### src/rtl/var_state_cell.sv
// var_state_cell: per-variable state cell at the bottom of a clause-array
// column. Holds the variable's value, decision level and decided/implied
// status, broadcasts them back up the column, and resolves decision,
// implication, conflict and backtrack under the engine's apply_* strobes.
//
// Optional build macro VAR_STATE_STATS_EN adds saturating implication and
// conflict counters (imp_cnt_o, cfl_cnt_o). Without it the cell is complete
// and those ports do not exist.
module var_state_cell #(
    parameter int WIDTH_LVL = 16
) (
    input  logic                 clk,
    input  logic                 rst,
    input  logic [2:0]           var_value_down_i,
    input  logic [WIDTH_LVL-1:0] var_lvl_down_i,
    output logic [2:0]           var_value_o,
    output logic [WIDTH_LVL-1:0] var_lvl_o,
    input  logic                 decide_i,
    input  logic [1:0]           decide_value_i,
    input  logic [WIDTH_LVL-1:0] cur_lvl_i,
    input  logic                 apply_imply_i,
    input  logic                 apply_bkt_i,
    input  logic [WIDTH_LVL-1:0] bkt_lvl_i,
    input  logic                 wr_i,
    input  logic [2:0]           value_wr_i,
    input  logic [WIDTH_LVL-1:0] lvl_wr_i,
    output logic                 imp_new_o,
    output logic                 conflict_o,
    output logic                 assigned_o
`ifdef VAR_STATE_STATS_EN
    ,
    output logic [15:0]          imp_cnt_o,
    output logic [15:0]          cfl_cnt_o
`endif
);

    typedef enum logic [1:0] {
        FREE     = 2'd0,
        DECIDED  = 2'd1,
        IMPLIED  = 2'd2,
        CONFLICT = 2'd3
    } state_t;

    state_t               state_q, state_d;
    logic [2:0]           value_r, value_d;
    logic [WIDTH_LVL-1:0] lvl_r, lvl_d;
    logic                 imp_new_r, imp_new_d;
    logic [1:0]           down_pol;

    assign down_pol = var_value_down_i[2:1];

    // Next-state arbitration: wr_i, then backtrack, then decision, then implication.
    always_comb begin
        state_d   = state_q;
        value_d   = value_r;
        lvl_d     = lvl_r;
        imp_new_d = 1'b0;
        if (wr_i) begin
            value_d = value_wr_i;
            lvl_d   = lvl_wr_i;
            if (value_wr_i[2:1] == 2'b00)
                state_d = FREE;
            else if (value_wr_i[2:1] == 2'b11)
                state_d = CONFLICT;
            else if (value_wr_i[0])
                state_d = IMPLIED;
            else
                state_d = DECIDED;
        end else if (apply_bkt_i) begin
            // Only assignments made above the target level are undone.
            if (lvl_r > bkt_lvl_i) begin
                state_d = FREE;
                value_d = 3'b000;
                lvl_d   = '0;
            end
        end else if (decide_i) begin
            if (state_q == FREE) begin
                state_d = DECIDED;
                value_d = {decide_value_i, 1'b0};
                lvl_d   = cur_lvl_i;
            end
        end else if (apply_imply_i) begin
            unique case (state_q)
                FREE: begin
                    if (down_pol == 2'b11) begin
                        state_d = CONFLICT;
                        value_d = 3'b111;
                        lvl_d   = var_lvl_down_i;
                    end else if (down_pol != 2'b00 && var_value_down_i[0]) begin
                        state_d   = IMPLIED;
                        value_d   = {down_pol, 1'b1};
                        lvl_d     = var_lvl_down_i;
                        imp_new_d = 1'b1;
                    end
                end
                DECIDED, IMPLIED: begin
                    // Opposite polarity from the column contradicts our value;
                    // keep the implied bit and level for diagnosis.
                    if (down_pol != 2'b00 && down_pol != value_r[2:1]) begin
                        state_d = CONFLICT;
                        value_d = {2'b11, value_r[0]};
                    end
                end
                default: ;
            endcase
        end
    end

    // State and value registers with synchronous active-low reset.
    always_ff @(posedge clk) begin
        if (!rst) begin
            state_q   <= FREE;
            value_r   <= 3'b000;
            lvl_r     <= '0;
            imp_new_r <= 1'b0;
        end else begin
            state_q   <= state_d;
            value_r   <= value_d;
            lvl_r     <= lvl_d;
            imp_new_r <= imp_new_d;
        end
    end

    assign var_value_o = value_r;
    assign var_lvl_o   = lvl_r;
    assign imp_new_o   = imp_new_r;
    assign conflict_o  = (state_q == CONFLICT);
    assign assigned_o  = (state_q != FREE);

`ifdef VAR_STATE_STATS_EN
    logic [15:0] imp_cnt_r, cfl_cnt_r;
    logic        imp_evt, cfl_evt;

    function automatic logic [15:0] sat_inc(input logic [15:0] c);
        return (c == 16'hFFFF) ? c : c + 16'd1;
    endfunction

    // A wr_i load is a bin swap-in, not an inference event, so it never counts.
    assign imp_evt = !wr_i && (state_q == FREE) && (state_d == IMPLIED);
    assign cfl_evt = !wr_i && (state_q != CONFLICT) && (state_d == CONFLICT);

    // Saturating event counters, cleared on reset and on load.
    always_ff @(posedge clk) begin
        if (!rst || wr_i) begin
            imp_cnt_r <= 16'd0;
            cfl_cnt_r <= 16'd0;
        end else begin
            if (imp_evt) imp_cnt_r <= sat_inc(imp_cnt_r);
            if (cfl_evt) cfl_cnt_r <= sat_inc(cfl_cnt_r);
        end
    end

    assign imp_cnt_o = imp_cnt_r;
    assign cfl_cnt_o = cfl_cnt_r;
`endif

endmodule

### config.mk
export PLATFORM = ihp-sg13g2
export DESIGN_NAME = var_state_cell
export DESIGN_NICKNAME = d
export VERILOG_FILES = /design/src/rtl/var_state_cell.sv
export SDC_FILE = /design/constraint.sdc
export NUM_CORES = 1
export LEC_CHECK = 0
export BUFFER_PORTS_ARGS = -buffer_cell sg13g2_buf_4
export CAP_MARGIN = 10
export CORE_MARGIN = 20
export CORE_UTILIZATION = 51
export CTS_CLUSTER_DIAMETER = 30
export DETAILED_ROUTE_END_ITERATION = 10
export PLACE_DENSITY = 0.8
export SLEW_MARGIN = 40
export SYNTH_ARGS = -nofsm -noshare
export SYNTH_HDL_FRONTEND = slang
export SYNTH_SLANG_ARGS = --single-unit
### constraint.sdc
create_clock -name clk -period 1.5 [get_ports clk]
set_input_delay 0.15 -clock clk [delete_from_list [all_inputs] [get_ports clk]]
set_output_delay 0.15 -clock clk [all_outputs]
set_load 0.02 [all_outputs]
==> results of run 1 <==
state kept, by name (all words and copies together), names as in the netlist:
name and cells:
var_lvl_o 16, var_value_o 3, state_q 2, imp_new_o 1
final cells by class:
cell class                      count  area, um2  share of cell area [%]
Tie cell                           22        160                    2.81
Clock inverter                      2       10.9                   0.192
Multi-Input combinational cell    210       2480                    43.7
Inverter                           17       92.5                    1.63
Clock buffer                        5       72.6                    1.28
Timing Repair Buffer              143       1780                    31.4
Sequential cell                    22       1080                    19.0
timing repair:
| item | in CTS | in global routing |
|---|---|---|
| pin swaps | 3 | 9 |
| setup buffers | 2 | 5 |
| gates resized for setup | 5 | 6 |
| hold buffers | 0 | 0 |
| setup endpoints to repair | 17 | 20 |
layout by cell type, fill, tap and decap left out, types with 2 or more instances in the layout:
cell      Yosys  final
nand4_1       2      2
nor3_1        3      2
o21ai_1      17     17
nand2_1       7      7
and2_1       21     21
a221oi_1     10     10
tiehi         1     22
dfrbpq_1     22     20
buf_2         1      3
nand3_1       2      2
nand2b_1     18     18
a21oi_1      11     10
mux2_1       27     27
buf_1         5     38
nor2b_1      10     10
nor4_2        5      8
dfrbpq_2      0      2
mux2_2        6      6
nor2_1       25     25
inv_1        17     19
xor2_1       17     17
a22oi_1      18     18
buf_4         1    107
metal layers:
metal / up-vias / share of wire [%]
Metal3: 50 / 39
Metal5: - / 0
Metal1: 1241 / -
Metal2: 1000 / 56
Metal4: 0 / 4.3
worst max-delay path, stage by stage (launching register included):
cell	delay, ns
dfrbpq_2	0.20
xor2_1	0.11
nor4_2	0.20
and2_1	0.13
and4_2	0.17
nor4_2	0.06
a221oi_1	0.15
buf_4	0.19
mux2_2	0.19
per-stage QoR:
| step | setup TNS, ns | power (mW) | setup WS [ns] | utilization (%) | std cells |
|---|---|---|---|---|---|
| 2_1_floorplan | 0 | 1.25 | 0.0420 | - | 283 |
| 3_3_place_gp | -0.376 | 1.48 | -0.0362 | 76.9 | 408 |
| 3_5_place_dp | -1.27 | 1.49 | -0.0950 | 76.9 | 408 |
| 4_1_cts | 0 | 1.75 | 0.00107 | 78.6 | 417 |
| 5_1_grt | -1.24 | 1.84 | -0.0848 | 79.6 | 421 |
| 6_report | -0.0646 | 1.76 | -0.0182 | 79.6 | 421 |
power by group through the flow:
| stage | sequential (mW) | combinational, mW | clock, mW |
|---|---|---|---|
| finish | 0.898 | 0.601 | 0.259 |
| global route | 0.901 | 0.647 | 0.288 |
| CTS | 0.897 | 0.591 | 0.266 |
| detailed placement | 0.905 | 0.582 | 0 |
| global placement | 0.904 | 0.577 | 0 |
| floorplan | 0.932 | 0.315 | 0 |
cell families (layout without fill, tap and decap cells):
family	after synthesis	in the layout	synth area share [%]
compound gates	57	57	16.0
xor+xnor	18	18	6.87
buf+inv	29	167	7.44
flops	22	22	28.3
mux	33	33	16.0
other cells	1	22	0.191
simple gates	102	102	25.2
path summary, 6_finish.rpt:
path	endpoint	slack [ns]	depth (start not counted)	from
min reg2reg	var_value_o[1]$_SDFFE_PN0P_	0.35	2	var_value_o[1]$_SDFFE_PN0P_
max reg2reg	var_lvl_o[15]$_SDFFE_PN0P_	-0.02	8	var_lvl_o[11]$_SDFFE_PN0P_
max	var_lvl_o[15]$_SDFFE_PN0P_	-0.02	8	var_lvl_o[11]$_SDFFE_PN0P_
min	imp_new_o$_SDFF_PP0_	0.13	3	var_value_down_i[0]
==> results_dict.tcl, run 1 <==
set metrics [dict create \
    arrival_ns 1.59 \
    fin_crit_sh_pct 101 \
    tightest_slew_ns 0.216 \
    switching_share_pct 24.2 \
    grt_pass1_wl_um 15100 \
    yosysMostFrequentCell "mux2_1" \
    cp-start-kind "register" \
    die-height_um 126 \
    h-tree-depth 2 \
    gp_congestion 0.526 \
    crit_required_ns 1.57 \
    nets 499 \
    layout-drive-gt1-share_pct 30.9 \
    synth_top_area_share_pct 28.3 \
    finalHoldViolCount 0 \
    p_seq_share_pct 51.1 \
    ys_types 33 \
    insertion_delay_ns 0.19 \
    drv_fanout 0 \
    max_cap_violations 0 \
    power_density_nw_per_um2 309 \
    status "complete, but fails checks" \
    final_max_slew_viol_count 0 \
    drt_wl_total_um 10000 \
    drtIter0Drc 125 \
    criticalPathCategory "reg2reg" \
    grt.total_usage_pct 8.52 \
    yosysTopAreaCell "dfrbpq_1" \
    clockBufferDepth 2 \
    gr-usage-metal3_pct 12.1 \
    antenna_found_initial 0 \
    netlist_instances 262 \
    std_cell_rows 22 \
    overflow 0 \
    wl_metal2_um 5650 \
    dr_wl_metal3_um 3920 \
    area_growth_pct 49.4 \
    p_clk_share_pct 14.7 \
    clk_pin_slew_ns 0.05 \
    grt.busiest_layer "Metal2" \
    p_leak_nw 135 \
    nWellTaps 0 \
    synth_area_um2 3800 \
    p_switching_mw 0.425 \
    num_antenna_cells 0 \
    die-area_um2 16000 \
    violations "setup timing" \
    p_int_mw 1.33 \
    numCtsBuffers 5 \
    wire_per_inst_um 23.8 \
    clock_sinks 22 \
    avgSynthCellArea_um2 14.5 \
    finalSetupViolCount 7 \
    ant_nets 0 \
    place_hpwl_um 8540 \
    fmax_ghz 0.659 \
    fillers 328 \
    slew_headroom_pct 91.4 \
    yosys-top-cells-count "mux2_1, nor2_1, dfrbpq_1, and2_1" \
    grt_use_metal2_pct 23.4 \
    route.detailed.drc 0 \
    synth.ff_latch_count 22 \
    route.vias.total 2291 \
    setup_ws_ns -0.0182 \
    cts_tree "done" \
    ys_warn_count 1 \
    grt_util_metal4_pct 0.0598 \
    firstDrtPassIters 5 \
    ys_top_cells_by_area "dfrbpq_1, mux2_1, xor2_1, a22oi_1, and2_1" \
    fin_area_um2 5680 \
    pwr-share-comb_pct 34.2 \
    viasPerCell 5.44 \
    metal4_length_um 434 \
    whs_ns 0.127 \
    io_pins 100 \
    cp_max_fo 8 \
    dpl-instance-area_um2 5490 \
    peakVddDrop_v 0.00432 \
    grt_pass1_vias 2383 \
    hold_class "in2reg" \
    grt_max_degree 9 \
    fin_crit_ns 1.52 \
    endpoint_kind "register" \
    initial_utilization_pct 53.3 \
    fin_skew_ns 0.00757 \
    portBuffers 99 \
    die_w_um 126 \
    coreArea_um2 7150 \
    ys_seq_area_share_pct 28.3 \
    rsz0062_at_grt "true" \
    cts_root_buffer "buf_4" \
    ys.flop_type "dfrbpq_1" \
]
(Power assumes the default switching activity.)
==> inputs of run 2 (changes only) <==
Settings changed: BUFFER_PORTS_ARGS -buffer_cell sg13g2_buf_4 to -buffer_cell sg13g2_buf_2.
==> run 2 against run 1 <==
Compared with the run above: largest power group unchanged; the run still ends with setup timing unresolved; worst setup slack worse by 0.014 ns; worst hold slack improved by 0.014 ns; highest routed layer unchanged; global-route usage down 0.15 points.
==> results_dict.tcl, run 2 (synthesis results as in run 1) <==
set metrics [dict create \
    status "complete, but fails checks" \
    violations "setup timing" \
    clock_sinks 22 \
    grt_pass1_wl_um 14900 \
    grt_max_degree 9 \
    drt_wl_total_um 10100 \
    setup_ws_ns -0.0323 \
    die_w_um 126 \
    drv_fanout 0 \
    dpl-instance-area_um2 4990 \
    criticalPathCategory "reg2reg" \
    nets 509 \
    io_pins 100 \
    tightest_slew_ns 0.310 \
    p_leak_nw 151 \
    area_growth_pct 38.2 \
    wire_per_inst_um 23.4 \
    finalSetupViolCount 13 \
    min_path_cells 3 \
    crit_required_ns 1.57 \
    coreArea_um2 7150 \
    utilization_pct 73.6 \
    die-area_um2 16000 \
    fillers 353 \
    fin_skew_ns 0.00791 \
    finalHoldViolCount 0 \
    largest_reg_flops 16 \
    numCtsBuffers 5 \
    cp_max_fo 8 \
    cts_tree "done" \
    insertion_delay_ns 0.19 \
    p_total_mw 1.71 \
    holdBufCountCts 0 \
    initial_utilization_pct 53.3 \
    rsz0062_at_grt "true" \
    cp-start-kind "register" \
    place_ws_ns -0.0827 \
    grt.total_usage_pct 8.37 \
    num_antenna_cells 0 \
    route.vias.total 2400 \
    cpPeakStageDelay_ns 0.21 \
    peakVddDrop_v 0.00259 \
    drtIter0Drc 108 \
    cts_root_buffer "buf_4" \
    crit_top_cell "nor4_2" \
    arrival_ns 1.60 \
    endpoint_kind "register" \
    gp_congestion 0.522 \
    ant_nets 0 \
    viasPerCell 5.57 \
    final_max_slew_viol_count 0 \
    cpLargestDelayFamily "simple AND/OR/NAND/NOR gates" \
    fin_crit_sh_pct 102 \
    min-delay-start "var_value_down_i[0]" \
    fin_area_um2 5260 \
    antenna_found_initial 0 \
    route.detailed.drc 0 \
    layout-drive-gt1-share_pct 32.0 \
    fin_crit_ns 1.53 \
    clockBufferDepth 2 \
    h-tree-depth 2 \
    overflow 0 \
    nWellTaps 0 \
    final_cells 431 \
    grt_pass1_vias 2307 \
    worst-path-buf-inv 1 \
    min_to "imp_new_o$_SDFF_PP0_" \
    power_density_nw_per_um2 326 \
    max_cap_violations 0 \
    fmax_ghz 0.653 \
    rr_startpoint "var_lvl_o[11]$_SDFFE_PN0P_" \
    final_cell_mix "buf_2, buf_1, mux2_1" \
    reg2reg_depth 8 \
    setup_tns_ns -0.143 \
    std_cell_rows 22 \
    final_common_cell "buf_2" \
    die-height_um 126 \
    clk_pin_slew_ns 0.05 \
    firstDrtPassIters 4 \
    portBuffers 99 \
    crit_slowest_cell "dfrbpq_2" \
    dp_cells 414 \
    slew_headroom_pct 87.6 \
    worstReg2RegEnd "var_lvl_o[8]$_SDFFE_PN0P_" \
    r2r_slack_ns -0.03 \
    place_hpwl_um 8370 \
    hold_class "in2reg" \
    cp_cell_sequence "xor2_1, nor4_2, and2_1, and4_1, nor4_2, a221oi_1, buf_4, mux2_2" \
    whs_ns 0.141 \
]
## run 2: cell type report
cell class / count / area (um2) / area share (%)
multi-input combinational: 210 / 2490 / 47.3
timing repair buffer: 153 / 1350 / 25.6
sequential: 22 / 1090 / 20.7
clock buffer: 5 / 72.6 / 1.38
tie: 22 / 160 / 3.04
clock inverter: 2 / 10.9 / 0.207
inverter: 17 / 92.5 / 1.76
## run 2: report_power, final
group	internal [mW]	total (mW)	switching, mW
sequential	0.866	0.902	0.0352
clock	0.127	0.257	0.130
combinational	0.289	0.556	0.267
total	1.28	1.71	0.432
## run 2: worst register-to-register path: stages (launching register included)
cell	delay, ns
dfrbpq_2	0.21
xor2_1	0.11
nor4_2	0.19
and2_1	0.14
and4_1	0.18
nor4_2	0.07
a221oi_1	0.13
buf_4	0.18
mux2_2	0.19
## run 2: how the worst max path moves through the flow
stage	startpoint	endpoint	slack [ns]	cells past startpoint
after global placement	bkt_lvl_i[11]	var_lvl_o[10]$_SDFFE_PN0P_	-0.03	10
final	var_lvl_o[11]$_SDFFE_PN0P_	var_lvl_o[8]$_SDFFE_PN0P_	-0.03	8
after CTS	var_lvl_o[12]$_SDFFE_PN0P_	var_lvl_o[8]$_SDFFE_PN0P_	-0.007	10
after global routing	var_lvl_o[11]$_SDFFE_PN0P_	var_lvl_o[8]$_SDFFE_PN0P_	-0.12	8
after detailed placement	bkt_lvl_i[11]	var_lvl_o[8]$_SDFFE_PN0P_	-0.08	10
after floorplan	var_lvl_o[15]$_SDFFE_PN0P_	var_lvl_o[5]$_SDFFE_PN0P_	0.04	9
## run 2: layer usage
metal / wire [um] / global-route usage (%) / vias up / share of wire (%)
Metal5: 0 / 0 / - / 0
Metal4: 373 / 0.209 / 0 / 3.7
Metal3: 3900 / 11.4 / 57 / 39
Metal2: 5790 / 23.5 / 1090 / 58
Metal1: - / - / 1253 / -
## run 2: what timing repair did
| item | 4_1_cts | 5_1_grt |
|---|---|---|
| setup buffers | 4 | 7 |
| cloned | 0 | 0 |
| resized for setup | 10 | 10 |
| setup endpoints to repair | 19 | 20 |
| pin swaps | 7 | 14 |
==> inputs of run 3 (changes only) <==
Settings changed: CELL_PAD_IN_SITES_DETAIL_PLACEMENT set to 0, CELL_PAD_IN_SITES_GLOBAL_PLACEMENT set to 1, CORE_UTILIZATION 51 to 38.
==> run 3 against run 2 <==
Compared with the run above: the run still ends with setup timing unresolved; first-iteration DRC count fell by 32%; combinational power shrank 2%; utilization fell by 18 points; sequential share of layout area up 0.14 points; final cell count is 0.23% higher; via count down 3.4%; fmax decreased by 0.96%; power down 0.70%; flip-flop and latch count is the same; sequential power shrank 0.7%; critical endpoint is now var_lvl_o[12]$_SDFFE_PN0P_; largest cell class unchanged.
==> results_dict.tcl, run 3 (synthesis results as in run 1) <==
set metrics [dict create \
    p_leak_nw 287 \
    grt_pass1_vias 2390 \
    clockBufferDepth 2 \
    die-height_um 140 \
    coreArea_um2 9430 \
    crit_required_ns 1.57 \
    gp_congestion 0.529 \
    setup_ws_ns -0.0472 \
    wire_per_inst_um 23.5 \
    nets 510 \
    p_total_mw 1.70 \
    arrival_ns 1.62 \
    die_w_um 140 \
    io_pins 100 \
    clock_sinks 22 \
    route.vias.total 2318 \
    nWellTaps 0 \
    finalHoldViolCount 0 \
    max_cap_violations 0 \
    fillers 578 \
    final_common_cell "buf_2" \
    status "complete, but fails checks" \
    criticalPathCategory "reg2reg" \
    fin_crit_ns 1.55 \
    crit_end "var_lvl_o[12]$_SDFFE_PN0P_" \
    worstReg2RegEnd "var_lvl_o[12]$_SDFFE_PN0P_" \
    fin_crit_sh_pct 103 \
    cts_root_buffer "buf_4" \
    rsz0062_at_grt "true" \
    fmax_ghz 0.646 \
    final_cell_mix "buf_2, buf_1, mux2_1" \
    cp_max_fo 8 \
    peakVddDrop_v 0.00312 \
    drtIter0Drc 73 \
    slew_headroom_pct 86.8 \
    clk_pin_slew_ns 0.05 \
    tightest_slew_ns 0.331 \
    initial_utilization_pct 40.3 \
    final_max_slew_viol_count 0 \
    cts_tree "done" \
    cp-start-kind "register" \
    grt.total_usage_pct 7.11 \
    insertion_delay_ns 0.19 \
    numCtsBuffers 5 \
    portBuffers 99 \
    seqCellArea_um2 1090 \
    route.detailed.drc 0 \
    multi_input_area_um2 2470 \
    firstDrtPassIters 4 \
    cp-startpoint "var_lvl_o[12]$_SDFFE_PN0P_" \
    grt_max_degree 9 \
    die-area_um2 19600 \
    overflow 0 \
    final_cells 432 \
    finalSetupViolCount 17 \
    r2r_slack_ns -0.05 \
    area_growth_pct 37.1 \
    largest_reg_flops 16 \
    setup_tns_ns -0.410 \
    grt_pass1_wl_um 15600 \
    violations "setup timing" \
    reg2reg_depth 9 \
    power_density_nw_per_um2 326 \
    drv_fanout 0 \
    antenna_found_initial 0 \
    fin_skew_ns 0.00610 \
    dp_cells 418 \
    viasPerCell 5.37 \
    endpoint_kind "register" \
    layout-drive-gt1-share_pct 30.1 \
    ant_nets 0 \
    drt_wl_total_um 10200 \
    h-tree-depth 2 \
    num_antenna_cells 0 \
    hold_class "in2reg" \
    place_hpwl_um 8830 \
    std_cell_rows 25 \
    rr_startpoint "var_lvl_o[12]$_SDFFE_PN0P_" \
]
## run 3: cell count changes in the layout (fill, tap and decap cells not counted), sizes merged
cell,delta
buf,+1
## run 3: final cells by class
type                    instances  share of cell area (%)
clock buffers                   5                    1.39
flip-flops and latches         22                    20.8
inverters                      17                    1.77
repair buffers                154                    25.4
tie cells                      22                    3.06
multi-input cells             210                    47.4
clock inverters                 2                   0.209
## run 3: critical path, stage by stage (launching register included)
cell and delay (ns):
dfrbpq_1 0.22, xor2_1 0.13, nor4_2 0.15, buf_1 0.12, nand3_1 0.10, a21oi_2 0.09, nor4_2 0.07, a221oi_1 0.17
buf_4 0.20, mux2_2 0.19
## run 3: repair_timing
item	CTS	global route
pin swaps	10	3
setup buffers	6	1
gates resized for setup	8	2
setup endpoints to repair	16	21
hold buffers	0	0
## run 3: where the power goes
group	switching [mW]	internal (mW)	total (mW)
Sequential	0.0304	0.866	0.896
Clock	0.135	0.127	0.262
Combinational	0.263	0.281	0.545
## run 3: stage by stage
step / setup slack (ns) / area, um2 / hold slack [ns] / utilization (%)
final: -0.0472 / 5220 / 0.131 / 55.3
after global routing: -0.131 / 5220 / 0.124 / 55.3
after CTS: -0.0128 / 5210 / 0.125 / 55.2
after detailed placement: -0.0873 / 5030 / 0.331 / 53.3
after global placement: -0.0101 / 5030 / 0.335 / 53.3
after floorplan: 0.0420 / 3960 / 0.240 / -
## run 3: worst min-delay path by stage
stage / startpoint / endpoint / slack, ns / cells past startpoint
final: var_value_down_i[0] / imp_new_o$_SDFF_PP0_ / 0.13 / 3
after global routing: var_value_down_i[0] / imp_new_o$_SDFF_PP0_ / 0.12 / 3
after CTS: var_value_down_i[0] / imp_new_o$_SDFF_PP0_ / 0.13 / 3
after detailed placement: var_value_o[2]$_SDFFE_PN0P_ / var_value_o[2]$_SDFFE_PN0P_ / 0.33 / 2
after global placement: var_value_o[2]$_SDFFE_PN0P_ / var_value_o[2]$_SDFFE_PN0P_ / 0.34 / 2
after floorplan: var_value_down_i[0] / imp_new_o$_SDFF_PP0_ / 0.24 / 2
## run 3: routing by layer
| metal | track usage (%) | share of wire [%] | wire, um | up-vias |
|---|---|---|---|---|
| Metal1 | - | - | - | 1260 |
| Metal2 | 20.2 | 60 | 6140 | 1026 |
| Metal3 | 9.63 | 38 | 3880 | 32 |
| Metal4 | 0 | 1.4 | 142 | 0 |
| Metal5 | 0 | 0 | 0 | - |
